--- src/rtl/mux8_pkg.sv ---
// Shared constants and select type for the map-row word multiplexer.
package mux8_pkg;
  localparam int unsigned SEL_W  = 3;
  localparam int unsigned NUM_IN = 8;

  typedef logic [SEL_W-1:0] sel_t;
endpackage

--- src/rtl/mux8_sel_reg_if.sv ---
// Bus bundle for mux8_sel_reg: eight candidate words, select and the three outputs.
interface mux8_sel_reg_if
  import mux8_pkg::*;
#(
  parameter int unsigned WIDTH = 7
);
  logic [WIDTH-1:0] in0;
  logic [WIDTH-1:0] in1;
  logic [WIDTH-1:0] in2;
  logic [WIDTH-1:0] in3;
  logic [WIDTH-1:0] in4;
  logic [WIDTH-1:0] in5;
  logic [WIDTH-1:0] in6;
  logic [WIDTH-1:0] in7;
  sel_t             sel;
  logic [WIDTH-1:0] out;
  logic [WIDTH-1:0] out_q;
  sel_t             sel_q;

  modport master (
    output in0, in1, in2, in3, in4, in5, in6, in7, sel,
    input  out, out_q, sel_q
  );

  modport slave (
    input  in0, in1, in2, in3, in4, in5, in6, in7, sel,
    output out, out_q, sel_q
  );
endinterface

--- src/rtl/mux8_sel_reg_dff_ar_n.sv ---
// D flip-flop bank with asynchronous active-low clear.
module dff_ar_n #(
  parameter int unsigned W = 1
) (
  input  logic         clk,
  input  logic         rst_n,
  input  logic [W-1:0] i_d,
  output logic [W-1:0] o_q
);
  logic [W-1:0] r_q;

  always_ff @(posedge clk or negedge rst_n) begin
    if (!rst_n) begin
      r_q <= '0;
    end else begin
      r_q <= i_d;
    end
  end

  assign o_q = r_q;
endmodule

--- src/rtl/mux8_sel_reg.sv ---
// 8:1 word mux for one map row, with a registered copy of word and select.
// MUX8_OUT_REG_EN: when defined, out is taken from the register (1-cycle latency).
module mux8_sel_reg
  import mux8_pkg::*;
#(
  parameter int unsigned WIDTH = 7
) (
  input  logic           clk,
  input  logic           rst_n,
  mux8_sel_reg_if.slave  bus
);
  logic [WIDTH-1:0]       w_sel_word;
  logic [WIDTH+SEL_W-1:0] w_q;
  logic [WIDTH-1:0]       w_out_q;

  always_comb begin
    w_sel_word = '0;
    case (bus.sel)
      3'd0: w_sel_word = bus.in0;
      3'd1: w_sel_word = bus.in1;
      3'd2: w_sel_word = bus.in2;
      3'd3: w_sel_word = bus.in3;
      3'd4: w_sel_word = bus.in4;
      3'd5: w_sel_word = bus.in5;
      3'd6: w_sel_word = bus.in6;
      3'd7: w_sel_word = bus.in7;
    endcase
  end

  // Word and select share one register bank so they always update together.
  dff_ar_n #(
    .W (WIDTH + SEL_W)
  ) u_reg (
    .clk   (clk),
    .rst_n (rst_n),
    .i_d   ({w_sel_word, bus.sel}),
    .o_q   (w_q)
  );

  assign w_out_q   = w_q[WIDTH+SEL_W-1:SEL_W];
  assign bus.out_q = w_out_q;
  assign bus.sel_q = sel_t'(w_q[SEL_W-1:0]);

`ifdef MUX8_OUT_REG_EN
  assign bus.out = w_out_q;
`else
  assign bus.out = w_sel_word;
`endif
endmodule

--- src/flat_wrapper.sv ---
// flat-port wrapper written by rule: the top's interface ports become plain ports
module mux8_sel_reg_flat import mux8_pkg::*;
#(
  parameter int unsigned WIDTH = 7
)
  (clk, rst_n, bus_in0, bus_in1, bus_in2, bus_in3, bus_in4, bus_in5, bus_in6, bus_in7, bus_sel, bus_out, bus_out_q, bus_sel_q);
  mux8_sel_reg_if #(.WIDTH(WIDTH)) bus_i ();
  input  logic clk;
  input  logic rst_n;
  input wire logic [$bits(bus_i.in0)-1:0] bus_in0;
  input wire logic [$bits(bus_i.in1)-1:0] bus_in1;
  input wire logic [$bits(bus_i.in2)-1:0] bus_in2;
  input wire logic [$bits(bus_i.in3)-1:0] bus_in3;
  input wire logic [$bits(bus_i.in4)-1:0] bus_in4;
  input wire logic [$bits(bus_i.in5)-1:0] bus_in5;
  input wire logic [$bits(bus_i.in6)-1:0] bus_in6;
  input wire logic [$bits(bus_i.in7)-1:0] bus_in7;
  input wire logic [$bits(bus_i.sel)-1:0] bus_sel;
  output wire logic [$bits(bus_i.out)-1:0] bus_out;
  output wire logic [$bits(bus_i.out_q)-1:0] bus_out_q;
  output wire logic [$bits(bus_i.sel_q)-1:0] bus_sel_q;
  assign bus_i.in0 = bus_in0;
  assign bus_i.in1 = bus_in1;
  assign bus_i.in2 = bus_in2;
  assign bus_i.in3 = bus_in3;
  assign bus_i.in4 = bus_in4;
  assign bus_i.in5 = bus_in5;
  assign bus_i.in6 = bus_in6;
  assign bus_i.in7 = bus_in7;
  assign bus_i.sel = bus_sel;
  assign bus_out = bus_i.out;
  assign bus_out_q = bus_i.out_q;
  assign bus_sel_q = bus_i.sel_q;
  mux8_sel_reg #(.WIDTH(WIDTH)) u_core (.clk(clk), .rst_n(rst_n), .bus(bus_i));
endmodule
--- config.mk ---
export PLATFORM = asap7
export DESIGN_NAME = mux8_sel_reg_flat
export DESIGN_NICKNAME = d
export VERILOG_FILES = /design/src/rtl/mux8_pkg.sv /design/src/rtl/mux8_sel_reg_if.sv /design/src/rtl/mux8_sel_reg_dff_ar_n.sv /design/src/rtl/mux8_sel_reg.sv /design/src/flat_wrapper.sv
export SDC_FILE = /design/constraint.sdc
export NUM_CORES = 1
export LEC_CHECK = 0
export ABC_AREA = 1
export ABC_CLOCK_PERIOD_IN_PS = 370
export BUFFER_PORTS_ARGS = -buffer_cell BUFx2_ASAP7_75t_R
export CORE_UTILIZATION = 50
export CORNER = BC
export CTS_CLUSTER_SIZE = 30
export DETAILED_ROUTE_END_ITERATION = 16
export PLACE_DENSITY = 0.88
export SLEW_MARGIN = 25
export SYNTH_ARGS = -nofsm -noshare
export SYNTH_HDL_FRONTEND = slang
export SYNTH_SLANG_ARGS = --single-unit
--- constraint.sdc ---
# times in ps, capacitances in fF
create_clock -name clk -period 370 [get_ports clk]
set_clock_uncertainty 5 [all_clocks]
set_input_delay 74 -clock clk [delete_from_list [all_inputs] [get_ports clk]]
set_output_delay 74 -clock clk [all_outputs]
set_load 0.5 [all_outputs]
==> run_summary.xml, run 1 <==
<?xml version="1.0" encoding="UTF-8"?>
<metrics>
  <group name="timing">
    <metric name="timing.final.hold_violations" unit="">0</metric>
    <metric name="holdWs" unit="ps">38.65</metric>
    <metric name="setup_viols_final" unit="">0</metric>
    <metric name="maxSlewViolCount" unit="">0</metric>
    <metric name="final_critical_path_share_of_the_clock_period" unit="">0.7919</metric>
    <metric name="setup-tns-final" unit="ps">0</metric>
    <metric name="rsz_0062_raised_after_global_routing" unit="">no</metric>
    <metric name="timing.slew.headroom" unit="">0.7608</metric>
    <metric name="fmax" unit="MHz">3413</metric>
    <metric name="final.setup.worst_slack" unit="ps">77.01</metric>
    <metric name="max_slew.worst_pin.slew" unit="ps">76.53</metric>
    <metric name="layout_min_cycle_time" unit="ps">293.0</metric>
  </group>
  <group name="grt">
    <metric name="globalRoute.totalOverflow" unit="">0</metric>
    <metric name="gr_m3_demand_resource" unit="">0.1394</metric>
    <metric name="groute.layer.m4.usage" unit="">0.03461</metric>
    <metric name="number_of_global_route_vias_before_repair" unit="">1525</metric>
    <metric name="grt_first_pass_wirelength" unit="um">617</metric>
    <metric name="grt_util_all_layers" unit="">0.07449</metric>
    <metric name="grt.busiest_layer" unit="">M3</metric>
    <metric name="gr-usage-m2" unit="">0.1376</metric>
    <metric name="largest_net_degree_at_the_start_of_global_routing" unit="">17</metric>
  </group>
  <group name="route">
    <metric name="drt_iter0_markers" unit="">1</metric>
    <metric name="m3RoutedLength" unit="um">165</metric>
    <metric name="wl_m4" unit="um">38</metric>
    <metric name="routedWlPerCell" unit="um">1.370</metric>
    <metric name="postRouteWirelength" unit="um">370</metric>
    <metric name="drc_errors" unit="">0</metric>
    <metric name="detail_route.first_pass.iterations" unit="">2</metric>
    <metric name="post_drt_via_cell_ratio" unit="">5.263</metric>
    <metric name="drt-m2-wl" unit="um">118</metric>
    <metric name="drt.antenna.violating_nets" unit="">0</metric>
    <metric name="via_count" unit="">1421</metric>
  </group>
  <group name="worst_setup_path">
    <metric name="arrival" unit="ps">214</metric>
    <metric name="timing.setup.critical_path_class" unit="">in2out</metric>
    <metric name="crit_path_max_fanout" unit="">16</metric>
    <metric name="crit_start" unit="">bus_sel[2]</metric>
    <metric name="timing.critical_path.to_type" unit="">output pin</metric>
    <metric name="startpoint_type" unit="">input port</metric>
    <metric name="crit_slowest_cell" unit="">BUFx2_ASAP7_75t_R</metric>
    <metric name="worstPathCellList" unit="">BUFx2 -&gt; INVx6 -&gt; NOR2x2 -&gt; NAND2x1 -&gt; NAND2x1 -&gt; NOR2x1 -&gt; NAND2x2 -&gt; BUFx2</metric>
    <metric name="cp_data_required_time" unit="ps">291</metric>
    <metric name="critPathMaxStageDelay" unit="ps">30</metric>
  </group>
  <group name="logic_synthesis">
    <metric name="syn-mean-instance-area" unit="um^2">0.1296</metric>
    <metric name="synth_sequential_area_ratio" unit="">0.2060</metric>
    <metric name="ys.warnings.count" unit="">1</metric>
    <metric name="postSynthCellCount" unit="">142</metric>
    <metric name="yosys_register_bits" unit="">10</metric>
    <metric name="combined_area_of_all_synthesized_cells" unit="um^2">18.40</metric>
    <metric name="yosys.cell_types.count" unit="">15</metric>
  </group>
  <group name="die">
    <metric name="num_rows" unit="">22</metric>
    <metric name="dieArea" unit="um^2">65.06</metric>
    <metric name="core" unit="um^2">35.60</metric>
    <metric name="floorplan.io_pins" unit="">78</metric>
    <metric name="start_util" unit="">0.5168</metric>
    <metric name="dieHeight" unit="um">8.066</metric>
    <metric name="floorplan.die.width" unit="um">8.066</metric>
  </group>
  <group name="cts">
    <metric name="cts-htree-levels" unit="">1</metric>
    <metric name="cts_root_buffer" unit="">BUFx2_ASAP7_75t_R</metric>
    <metric name="clk_transition_reported_paths" unit="ps">13</metric>
    <metric name="hold_buffers" unit="">0</metric>
    <metric name="post-cts-setup-buffers" unit="">0</metric>
    <metric name="cts_repair_resize_count" unit="">0</metric>
    <metric name="cts_buffers" unit="">3</metric>
    <metric name="max-clock-path-buffers" unit="">2</metric>
    <metric name="tritoncts" unit="">built</metric>
    <metric name="cts.sink_count" unit="">10</metric>
  </group>
  <group name="place">
    <metric name="place_inst" unit="">267</metric>
    <metric name="dpl_worst_slack" unit="ps">77.58</metric>
    <metric name="place_area" unit="um^2">24.79</metric>
    <metric name="detailedPlacementHpwl" unit="um">333.8</metric>
    <metric name="placement.io_buffers" unit="">77</metric>
    <metric name="finalWeightedCongestion" unit="">0.4900</metric>
  </group>
  <group name="cells_and_area">
    <metric name="layout.nets" unit="">289</metric>
    <metric name="ff_latch_area" unit="um^2">3.791</metric>
    <metric name="instances_no_fill" unit="">270</metric>
    <metric name="post-route-cell-area" unit="um^2">25.00</metric>
    <metric name="final.fill_count" unit="">198</metric>
    <metric name="final_core_util" unit="">0.7023</metric>
    <metric name="number_of_flip_flops_under_the_largest_register_name" unit="">10</metric>
    <metric name="antenna_cells_inserted" unit="">0</metric>
    <metric name="drive_gt1_frac" unit="">0.4204</metric>
    <metric name="multi_input_comb_area" unit="um^2">12.58</metric>
    <metric name="area_delta_synth_final" unit="%">35.90</metric>
  </group>
  <group name="power_and_ir_drop">
    <metric name="max-vdd-ir-drop" unit="uV">1612</metric>
    <metric name="power.share.clock" unit="">0.185</metric>
    <metric name="leakagePower" unit="nW">14.09</metric>
    <metric name="pwr_density_cell" unit="mW/mm^2">5065</metric>
    <metric name="combinationalPowerShare" unit="">0.505</metric>
    <metric name="total_power" unit="uW">126.6</metric>
    <metric name="power.switching" unit="uW">49.42</metric>
    <metric name="p_seq_frac" unit="">0.310</metric>
    <metric name="switching_share" unit="">0.3902</metric>
    <metric name="power_report.internal_total" unit="uW">77.21</metric>
  </group>
  <group name="flow_run">
    <metric name="maxCapViolCount" unit="">0</metric>
  </group>
  <group name="run_status">
    <metric name="outcome" unit="">finished clean</metric>
  </group>
  <group name="worst_hold_path">
    <metric name="min_path_type" unit="">in2async</metric>
  </group>
</metrics>
-- logic make-up after synthesis --
family                 share of synthesized area
AND/OR/NAND/NOR                           0.6395
other                                   0.002377
AO/OA/AOI/OAI                            0.04437
buffers and inverters                     0.1078
flip-flops                                0.2060
-- power groups by stage --
stage	sequential (mW)	clock, mW	combinational [mW]
6_report	0.0392	0.0234	0.0640
5_1_grt	0.0394	0.0247	0.0672
4_1_cts	0.0393	0.0235	0.0646
3_5_place_dp	0.0400	0	0.0646
3_3_place_gp	0.0399	0	0.0640
2_1_floorplan	0.0399	0	0.0373
-- synthesized netlist by cell type --
cell,number,area share
BUFx12f_ASAP7_75t_R,2,0.029
NAND2x2_ASAP7_75t_R,7,0.055
NOR2x2_ASAP7_75t_R,4,0.032
INVx6_ASAP7_75t_R,1,0.0063
NAND2x1_ASAP7_75t_R,37,0.18
NOR2x1_ASAP7_75t_R,15,0.071
BUFx6f_ASAP7_75t_R,2,0.016
TIEHIx1_ASAP7_75t_R,1,0.0024
INVx3_ASAP7_75t_R,1,0.0040
NAND3x1_ASAP7_75t_R,35,0.31
INVx1_ASAP7_75t_R,17,0.040
OAI21x1_ASAP7_75t_R,7,0.044
INVx2_ASAP7_75t_R,1,0.0032
DFFASRHQNx1_ASAP7_75t_R,10,0.21
BUFx3_ASAP7_75t_R,2,0.0095
-- how the worst max path moves through the flow --
stage                      end  slack, ps  depth (start not counted)
floorplan           bus_out[0]        125                          7
global placement    bus_out[4]         80                          8
detailed placement  bus_out[0]         78                          8
CTS                 bus_out[0]         78                          8
global route        bus_out[0]         71                          8
finish              bus_out[0]         77                          8
-- cell type report --
type / count / area share
multi-input combinational: 105 / 0.5032
tie: 10 / 0.01749
sequential: 10 / 0.1516
tap: 44 / 0.05131
inverter: 20 / 0.03965
clock buffer: 3 / 0.008746
timing repair buffer: 78 / 0.2280
-- critical path: cells and delay by family --
| kind | cells | cell delay, ps |
|---|---|---|
| and+or+nand+nor | 5 | 68 |
| buffers and inverters | 3 | 67 |
-- routing by layer --
metal / up-vias / part of all wire
M1: 599 / -
M2: 674 / 0.32
M3: 101 / 0.45
M4: 47 / 0.10
M5: 0 / 0.12
M6: 0 / 0
M7: - / 0
-- cell usage in the layout (no fill, tap or decap), drive strengths merged --
master / instances
OAI21: 7
NAND3: 35
BUF: 81
DFFASRHQN: 10
INV: 20
NOR2: 19
NAND2: 44
TIEHI: 10
No activity file was read; power rests on OpenSTA's default activity.
==> inputs of run 2 (changes only) <==
ABC_CLOCK_PERIOD_IN_PS = 277   (was 370)
CORE_UTILIZATION = 47   (was 50)
PLACE_DENSITY = 0.83   (was 0.88)
clock period = 277 ps   (was 370 ps; I/O delays follow)
==> run_summary.xml, run 2 (synthesis gave the netlist of run 1 again) <==
<?xml version="1.0" encoding="UTF-8"?>
<metrics>
  <group name="run_status">
    <metric name="outcome" unit="">finished clean</metric>
  </group>
  <group name="route">
    <metric name="detail_route.first_pass.iterations" unit="">2</metric>
    <metric name="post_drt_via_cell_ratio" unit="">5.085</metric>
    <metric name="postRouteWirelength" unit="um">375</metric>
    <metric name="drt.antenna.violating_nets" unit="">0</metric>
    <metric name="via_count" unit="">1378</metric>
    <metric name="drt_iter0_markers" unit="">12</metric>
    <metric name="m3RoutedLength" unit="um">157</metric>
    <metric name="routedWlPerCell" unit="um">1.384</metric>
    <metric name="wl_m4" unit="um">44</metric>
    <metric name="drt-m2-wl" unit="um">130</metric>
    <metric name="drc_errors" unit="">0</metric>
  </group>
  <group name="die">
    <metric name="start_util" unit="">0.4988</metric>
    <metric name="dieHeight" unit="um">8.256</metric>
    <metric name="num_rows" unit="">22</metric>
    <metric name="core" unit="um^2">36.89</metric>
    <metric name="dieArea" unit="um^2">68.16</metric>
    <metric name="floorplan.io_pins" unit="">78</metric>
    <metric name="floorplan.die.width" unit="um">8.256</metric>
  </group>
  <group name="timing">
    <metric name="maxSlewViolCount" unit="">0</metric>
    <metric name="layout_min_cycle_time" unit="ps">248.7</metric>
    <metric name="fmax" unit="MHz">4021</metric>
    <metric name="final_critical_path_share_of_the_clock_period" unit="">0.8978</metric>
    <metric name="max_slew.worst_pin.slew" unit="ps">72.94</metric>
    <metric name="timing.slew.headroom" unit="">0.7720</metric>
    <metric name="timing.final.hold_violations" unit="">0</metric>
    <metric name="setup-tns-final" unit="ps">0</metric>
    <metric name="final.setup.worst_slack" unit="ps">28.31</metric>
    <metric name="rsz_0062_raised_after_global_routing" unit="">no</metric>
    <metric name="setup_viols_final" unit="">0</metric>
  </group>
  <group name="worst_setup_path">
    <metric name="crit_path_max_fanout" unit="">14</metric>
    <metric name="startpoint_type" unit="">input port</metric>
    <metric name="cp_data_required_time" unit="ps">217</metric>
    <metric name="timing.critical_path.to_type" unit="">output pin</metric>
    <metric name="arrival" unit="ps">188</metric>
    <metric name="timing.setup.critical_path_class" unit="">in2out</metric>
  </group>
  <group name="power_and_ir_drop">
    <metric name="power.switching" unit="uW">67.50</metric>
    <metric name="leakagePower" unit="nW">14.30</metric>
    <metric name="max-vdd-ir-drop" unit="uV">2538</metric>
    <metric name="pwr_density_cell" unit="mW/mm^2">7404</metric>
    <metric name="power_report.internal_total" unit="uW">119.4</metric>
    <metric name="power.share.clock" unit="">0.262</metric>
    <metric name="combinationalPowerShare" unit="">0.458</metric>
    <metric name="total_power" unit="uW">186.9</metric>
    <metric name="p_seq_frac" unit="">0.280</metric>
    <metric name="switching_share" unit="">0.3612</metric>
  </group>
  <group name="grt">
    <metric name="grt_util_all_layers" unit="">0.07269</metric>
    <metric name="globalRoute.totalOverflow" unit="">0</metric>
    <metric name="largest_net_degree_at_the_start_of_global_routing" unit="">22</metric>
    <metric name="grt_first_pass_wirelength" unit="um">625</metric>
    <metric name="number_of_global_route_vias_before_repair" unit="">1476</metric>
  </group>
  <group name="cts">
    <metric name="max-clock-path-buffers" unit="">2</metric>
    <metric name="cts_buffers" unit="">3</metric>
    <metric name="clk_transition_reported_paths" unit="ps">14</metric>
    <metric name="post-cts-setup-buffers" unit="">0</metric>
    <metric name="hold_buffers" unit="">0</metric>
    <metric name="cts_repair_resize_count" unit="">0</metric>
    <metric name="tritoncts" unit="">built</metric>
    <metric name="cts-htree-levels" unit="">1</metric>
    <metric name="cts_root_buffer" unit="">BUFx2_ASAP7_75t_R</metric>
    <metric name="cts.sink_count" unit="">10</metric>
  </group>
  <group name="place">
    <metric name="detailedPlacementHpwl" unit="um">340.4</metric>
    <metric name="place_area" unit="um^2">24.84</metric>
    <metric name="place_inst" unit="">267</metric>
    <metric name="placement.io_buffers" unit="">77</metric>
    <metric name="finalWeightedCongestion" unit="">0.5191</metric>
    <metric name="dpl_worst_slack" unit="ps">28.52</metric>
  </group>
  <group name="cells_and_area">
    <metric name="post-route-cell-area" unit="um^2">25.24</metric>
    <metric name="final.fill_count" unit="">219</metric>
    <metric name="instances_no_fill" unit="">271</metric>
    <metric name="area_delta_synth_final" unit="%">37.16</metric>
    <metric name="final_cell_mix" unit="">BUFx2_ASAP7_75t_R, NAND2x1_ASAP7_75t_R, NAND3x1_ASAP7_75t_R, INVx1_ASAP7_75t_R, NOR2x1_ASAP7_75t_R</metric>
    <metric name="drive_gt1_frac" unit="">0.4229</metric>
    <metric name="antenna_cells_inserted" unit="">0</metric>
    <metric name="commonest_non_fill_non_tap_cell_in_the_layout" unit="">BUFx2_ASAP7_75t_R</metric>
    <metric name="layout.nets" unit="">289</metric>
    <metric name="number_of_flip_flops_under_the_largest_register_name" unit="">10</metric>
  </group>
  <group name="flow_run">
    <metric name="maxCapViolCount" unit="">0</metric>
  </group>
  <group name="worst_hold_path">
    <metric name="min_path_type" unit="">in2async</metric>
  </group>
</metrics>
==> run 2: cell count changes in the layout (fill, tap and decap cells not counted), sizes merged <==
cell / before / now
BUF: 81 / 82
==> run 2: metrics by stage <==
stage,hold slack [ps],utilization
2_1_floorplan,33.50,-
3_3_place_gp,55.10,0.6735
3_5_place_dp,55.09,0.6735
4_1_cts,20.11,0.6842
5_1_grt,19.63,0.6842
6_report,19.83,0.6842
==> run 2: critical path: stages <==
cell	delay, ps
BUFx2_ASAP7_75t_R	22
INVx2_ASAP7_75t_R	10
NOR2x2_ASAP7_75t_R	33
NAND3x1_ASAP7_75t_R	12
NAND2x1_ASAP7_75t_R	11
NOR2x1_ASAP7_75t_R	14
NAND2x2_ASAP7_75t_R	12
BUFx2_ASAP7_75t_R	14
==> run 2: routing by layer <==
metal | up-vias | share of wire | GRT usage
M1 | 600 | - | -
M2 | 650 | 0.35 | 0.1439
M3 | 90 | 0.42 | 0.1288
M4 | 38 | 0.12 | 0.03501
M5 | 0 | 0.11 | 0.05412
M6 | 0 | 0 | 0
M7 | - | 0 | 0
==> run 2: cell type report <==
class                   count  area, um^2  area share
multi-input cells         105       12.58      0.4986
repair buffers             78       5.759      0.2282
flip-flops and latches     10       3.791      0.1502
well taps                  44       1.283     0.05084
inverters                  20      0.9914     0.03928
tie cells                  10      0.4374     0.01733
clock buffers               4      0.3937     0.01560
==> run 2: how the worst max path moves through the flow <==
stage | slack (ps) | from | to | cells past startpoint
4_1_cts | 29 | bus_sel[1] | bus_out[4] | 7
3_3_place_gp | 29 | bus_sel[1] | bus_out[5] | 7
6_report | 28 | bus_sel[0] | bus_out[4] | 8
3_5_place_dp | 29 | bus_sel[1] | bus_out[4] | 7
5_1_grt | 22 | bus_sel[0] | bus_out[3] | 8
2_1_floorplan | 70 | bus_sel[2] | bus_out[0] | 7
==> run 2: power groups by stage <==
stage | Clock, mW | Combinational (mW) | Sequential (mW)
floorplan | 0 | 0.0499 | 0.0533
global placement | 0 | 0.0857 | 0.0533
detailed placement | 0 | 0.0863 | 0.0534
CTS | 0.0493 | 0.0864 | 0.0524
global route | 0.0516 | 0.0898 | 0.0526
finish | 0.0489 | 0.0856 | 0.0524
==> inputs of run 3 (changes only) <==
ABC_AREA = unset   (was 1)
CORE_UTILIZATION = 40   (was 47)
PLACE_DENSITY = 0.82   (was 0.83)
==> run_summary.xml, run 3 <==
<?xml version="1.0" encoding="UTF-8"?>
<metrics>
  <group name="run_status">
    <metric name="outcome" unit="">finished clean</metric>
  </group>
  <group name="cts">
    <metric name="cts_repair_resize_count" unit="">0</metric>
    <metric name="post-cts-setup-buffers" unit="">0</metric>
    <metric name="clk_transition_reported_paths" unit="ps">15</metric>
    <metric name="hold_buffers" unit="">0</metric>
    <metric name="max-clock-path-buffers" unit="">2</metric>
    <metric name="cts.sink_count" unit="">10</metric>
    <metric name="tritoncts" unit="">built</metric>
    <metric name="cts_buffers" unit="">3</metric>
    <metric name="cts-htree-levels" unit="">1</metric>
    <metric name="cts_root_buffer" unit="">BUFx2_ASAP7_75t_R</metric>
  </group>
  <group name="worst_setup_path">
    <metric name="startpoint_type" unit="">input port</metric>
    <metric name="crit_slowest_cell" unit="">BUFx2_ASAP7_75t_R</metric>
    <metric name="timing.critical_path.to_type" unit="">output pin</metric>
    <metric name="cp_common_cell" unit="">BUFx2_ASAP7_75t_R</metric>
    <metric name="worstPathBufferInverterCount" unit="">3</metric>
    <metric name="arrival" unit="ps">190</metric>
    <metric name="worstPathCellList" unit="">BUFx2 -&gt; INVx2 -&gt; AO21x1 -&gt; AO22x1 -&gt; AO221x1 -&gt; BUFx2</metric>
    <metric name="critPathMaxStageDelay" unit="ps">26</metric>
    <metric name="timing.setup.critical_path_class" unit="">in2out</metric>
    <metric name="crit_start" unit="">bus_sel[0]</metric>
    <metric name="cp_data_required_time" unit="ps">217</metric>
    <metric name="critical_path.top_delay_family" unit="">buffers and inverters</metric>
    <metric name="crit_path_max_fanout" unit="">17</metric>
  </group>
  <group name="logic_synthesis">
    <metric name="synthSimpleGateAreaFrac" unit="">0.2339</metric>
    <metric name="synth_compound_gate_area_share" unit="">0.3666</metric>
    <metric name="yosys_register_bits" unit="">10</metric>
    <metric name="synthFlopType" unit="">DFFASRHQNx1_ASAP7_75t_R</metric>
    <metric name="post_synth_fa_ha_maj_area_fraction" unit="">0</metric>
    <metric name="synth_area_leaders" unit="">DFFASRHQNx1_ASAP7_75t_R, AND2x2_ASAP7_75t_R, AO21x1_ASAP7_75t_R</metric>
    <metric name="synth_sequential_area_ratio" unit="">0.3167</metric>
    <metric name="syn-mean-instance-area" unit="um^2">0.1185</metric>
    <metric name="synthXorXnorAreaFrac" unit="">0</metric>
    <metric name="postSynthCellCount" unit="">101</metric>
    <metric name="combined_area_of_all_synthesized_cells" unit="um^2">11.97</metric>
    <metric name="netlist.area_leader.share" unit="">0.3167</metric>
    <metric name="yosysTopAreaCell" unit="">DFFASRHQNx1_ASAP7_75t_R</metric>
    <metric name="synth_async_sr_flop_share" unit="">1.000</metric>
    <metric name="synthMostInstantiatedCell" unit="">AND2x2_ASAP7_75t_R</metric>
    <metric name="yosys-top-cells-count" unit="">AND2x2_ASAP7_75t_R, AO21x1_ASAP7_75t_R, INVx1_ASAP7_75t_R, DFFASRHQNx1_ASAP7_75t_R</metric>
    <metric name="ys.warnings.count" unit="">1</metric>
    <metric name="yosys.cell_types.count" unit="">12</metric>
    <metric name="synth_comb_area_leader" unit="">compound AO/OA/AOI/OAI gates</metric>
  </group>
  <group name="place">
    <metric name="finalWeightedCongestion" unit="">0.4986</metric>
    <metric name="placement.io_buffers" unit="">77</metric>
    <metric name="dpl_worst_slack" unit="ps">28.02</metric>
    <metric name="detailedPlacementHpwl" unit="um">308.8</metric>
  </group>
  <group name="route">
    <metric name="detail_route.first_pass.iterations" unit="">2</metric>
    <metric name="drc_errors" unit="">0</metric>
    <metric name="drt_iter0_markers" unit="">48</metric>
    <metric name="drt.antenna.violating_nets" unit="">0</metric>
    <metric name="postRouteWirelength" unit="um">341</metric>
    <metric name="routedWlPerCell" unit="um">1.509</metric>
    <metric name="post_drt_via_cell_ratio" unit="">5.482</metric>
    <metric name="via_count" unit="">1239</metric>
  </group>
  <group name="timing">
    <metric name="setup-tns-final" unit="ps">0</metric>
    <metric name="timing.final.hold_violations" unit="">0</metric>
    <metric name="layout_min_cycle_time" unit="ps">250.1</metric>
    <metric name="max_slew.worst_pin.slew" unit="ps">41.33</metric>
    <metric name="final_critical_path_share_of_the_clock_period" unit="">0.9029</metric>
    <metric name="rsz_0062_raised_after_global_routing" unit="">no</metric>
    <metric name="final.setup.worst_slack" unit="ps">26.90</metric>
    <metric name="fmax" unit="MHz">3998</metric>
    <metric name="maxSlewViolCount" unit="">0</metric>
    <metric name="setup_viols_final" unit="">0</metric>
    <metric name="timing.slew.headroom" unit="">0.8708</metric>
  </group>
  <group name="grt">
    <metric name="grt_util_all_layers" unit="">0.07525</metric>
    <metric name="globalRoute.totalOverflow" unit="">0</metric>
    <metric name="largest_net_degree_at_the_start_of_global_routing" unit="">18</metric>
    <metric name="grt_first_pass_wirelength" unit="um">558</metric>
    <metric name="number_of_global_route_vias_before_repair" unit="">1353</metric>
  </group>
  <group name="cells_and_area">
    <metric name="commonest_non_fill_non_tap_cell_in_the_layout" unit="">BUFx2_ASAP7_75t_R</metric>
    <metric name="layout.nets" unit="">250</metric>
    <metric name="area_delta_synth_final" unit="%">60.05</metric>
    <metric name="drive_gt1_frac" unit="">0.6011</metric>
    <metric name="antenna_cells_inserted" unit="">0</metric>
    <metric name="final_cell_mix" unit="">BUFx2_ASAP7_75t_R, AND2x2_ASAP7_75t_R, AO21x1_ASAP7_75t_R, INVx1_ASAP7_75t_R</metric>
    <metric name="number_of_flip_flops_under_the_largest_register_name" unit="">10</metric>
  </group>
  <group name="die">
    <metric name="core" unit="um^2">27.70</metric>
    <metric name="floorplan.die.width" unit="um">7.470</metric>
    <metric name="num_rows" unit="">19</metric>
    <metric name="start_util" unit="">0.4321</metric>
    <metric name="floorplan.io_pins" unit="">78</metric>
    <metric name="dieArea" unit="um^2">55.80</metric>
    <metric name="dieHeight" unit="um">7.470</metric>
  </group>
  <group name="worst_hold_path">
    <metric name="min_path_type" unit="">in2async</metric>
  </group>
  <group name="power_and_ir_drop">
    <metric name="leakagePower" unit="nW">9.886</metric>
    <metric name="pwr_density_cell" unit="mW/mm^2">8914</metric>
    <metric name="max-vdd-ir-drop" unit="uV">5531</metric>
  </group>
  <group name="flow_run">
    <metric name="maxCapViolCount" unit="">0</metric>
  </group>
</metrics>
## run 3: cell families after synthesis
kind of cell,after synthesis
compound gates,42
buf+inv,16
flops,10
other cells,1
simple gates,32
## run 3: per-stage QoR
| step | hold WS [ps] | instance area (um^2) | cells | total power [mW] | util |
|---|---|---|---|---|---|
| floorplan | 33.50 | 12.36 | 110 | 0.08864 | - |
| global placement | 55.35 | 18.76 | 222 | 0.1218 | 0.6774 |
| detailed placement | 55.24 | 18.76 | 222 | 0.1228 | 0.6774 |
| CTS | 19.71 | 19.16 | 226 | 0.1715 | 0.6916 |
| global route | 19.99 | 19.16 | 226 | 0.1756 | 0.6916 |
| finish | 19.50 | 19.16 | 226 | 0.1708 | 0.6916 |
## run 3: path summary, 6_finish.rpt
check	endpoint	slack, ps	cells after the start
worst max-delay path	bus_out[4]	27	6
max in group asynchronous	u_core.u_reg.o_q[4]	238	1
worst min-delay path	u_core.u_reg.o_q[8]	19	1
min in group clk	u_core.u_reg.o_q[2]	25	1
## run 3: layer usage
layer	wire length, um	vias to the layer above	track usage	share of wire
M5	36	0	0.04878	0.11
M4	48	41	0.04855	0.14
M3	144	96	0.1389	0.42
M6	0	0	0	0
M2	111	590	0.1373	0.33
M1	-	512	-	-
M7	0	-	0	0
## run 3: where the power goes
part           internal, mW  switching, mW  leakage [nW]
Clock                0.0306         0.0188         0.283
Sequential           0.0492        0.00160          1.16
Combinational        0.0442         0.0263          8.44
Total                 0.124         0.0467          9.89
## run 3: layout make-up
type | instances | area, um^2
clock buffer | 4 | 0.3937
inverter | 12 | 0.5395
tie | 10 | 0.4374
multi-input combinational | 74 | 7.188
tap | 38 | 1.108
timing repair buffer | 78 | 5.701
fill | 163 | 8.544
sequential | 10 | 3.791
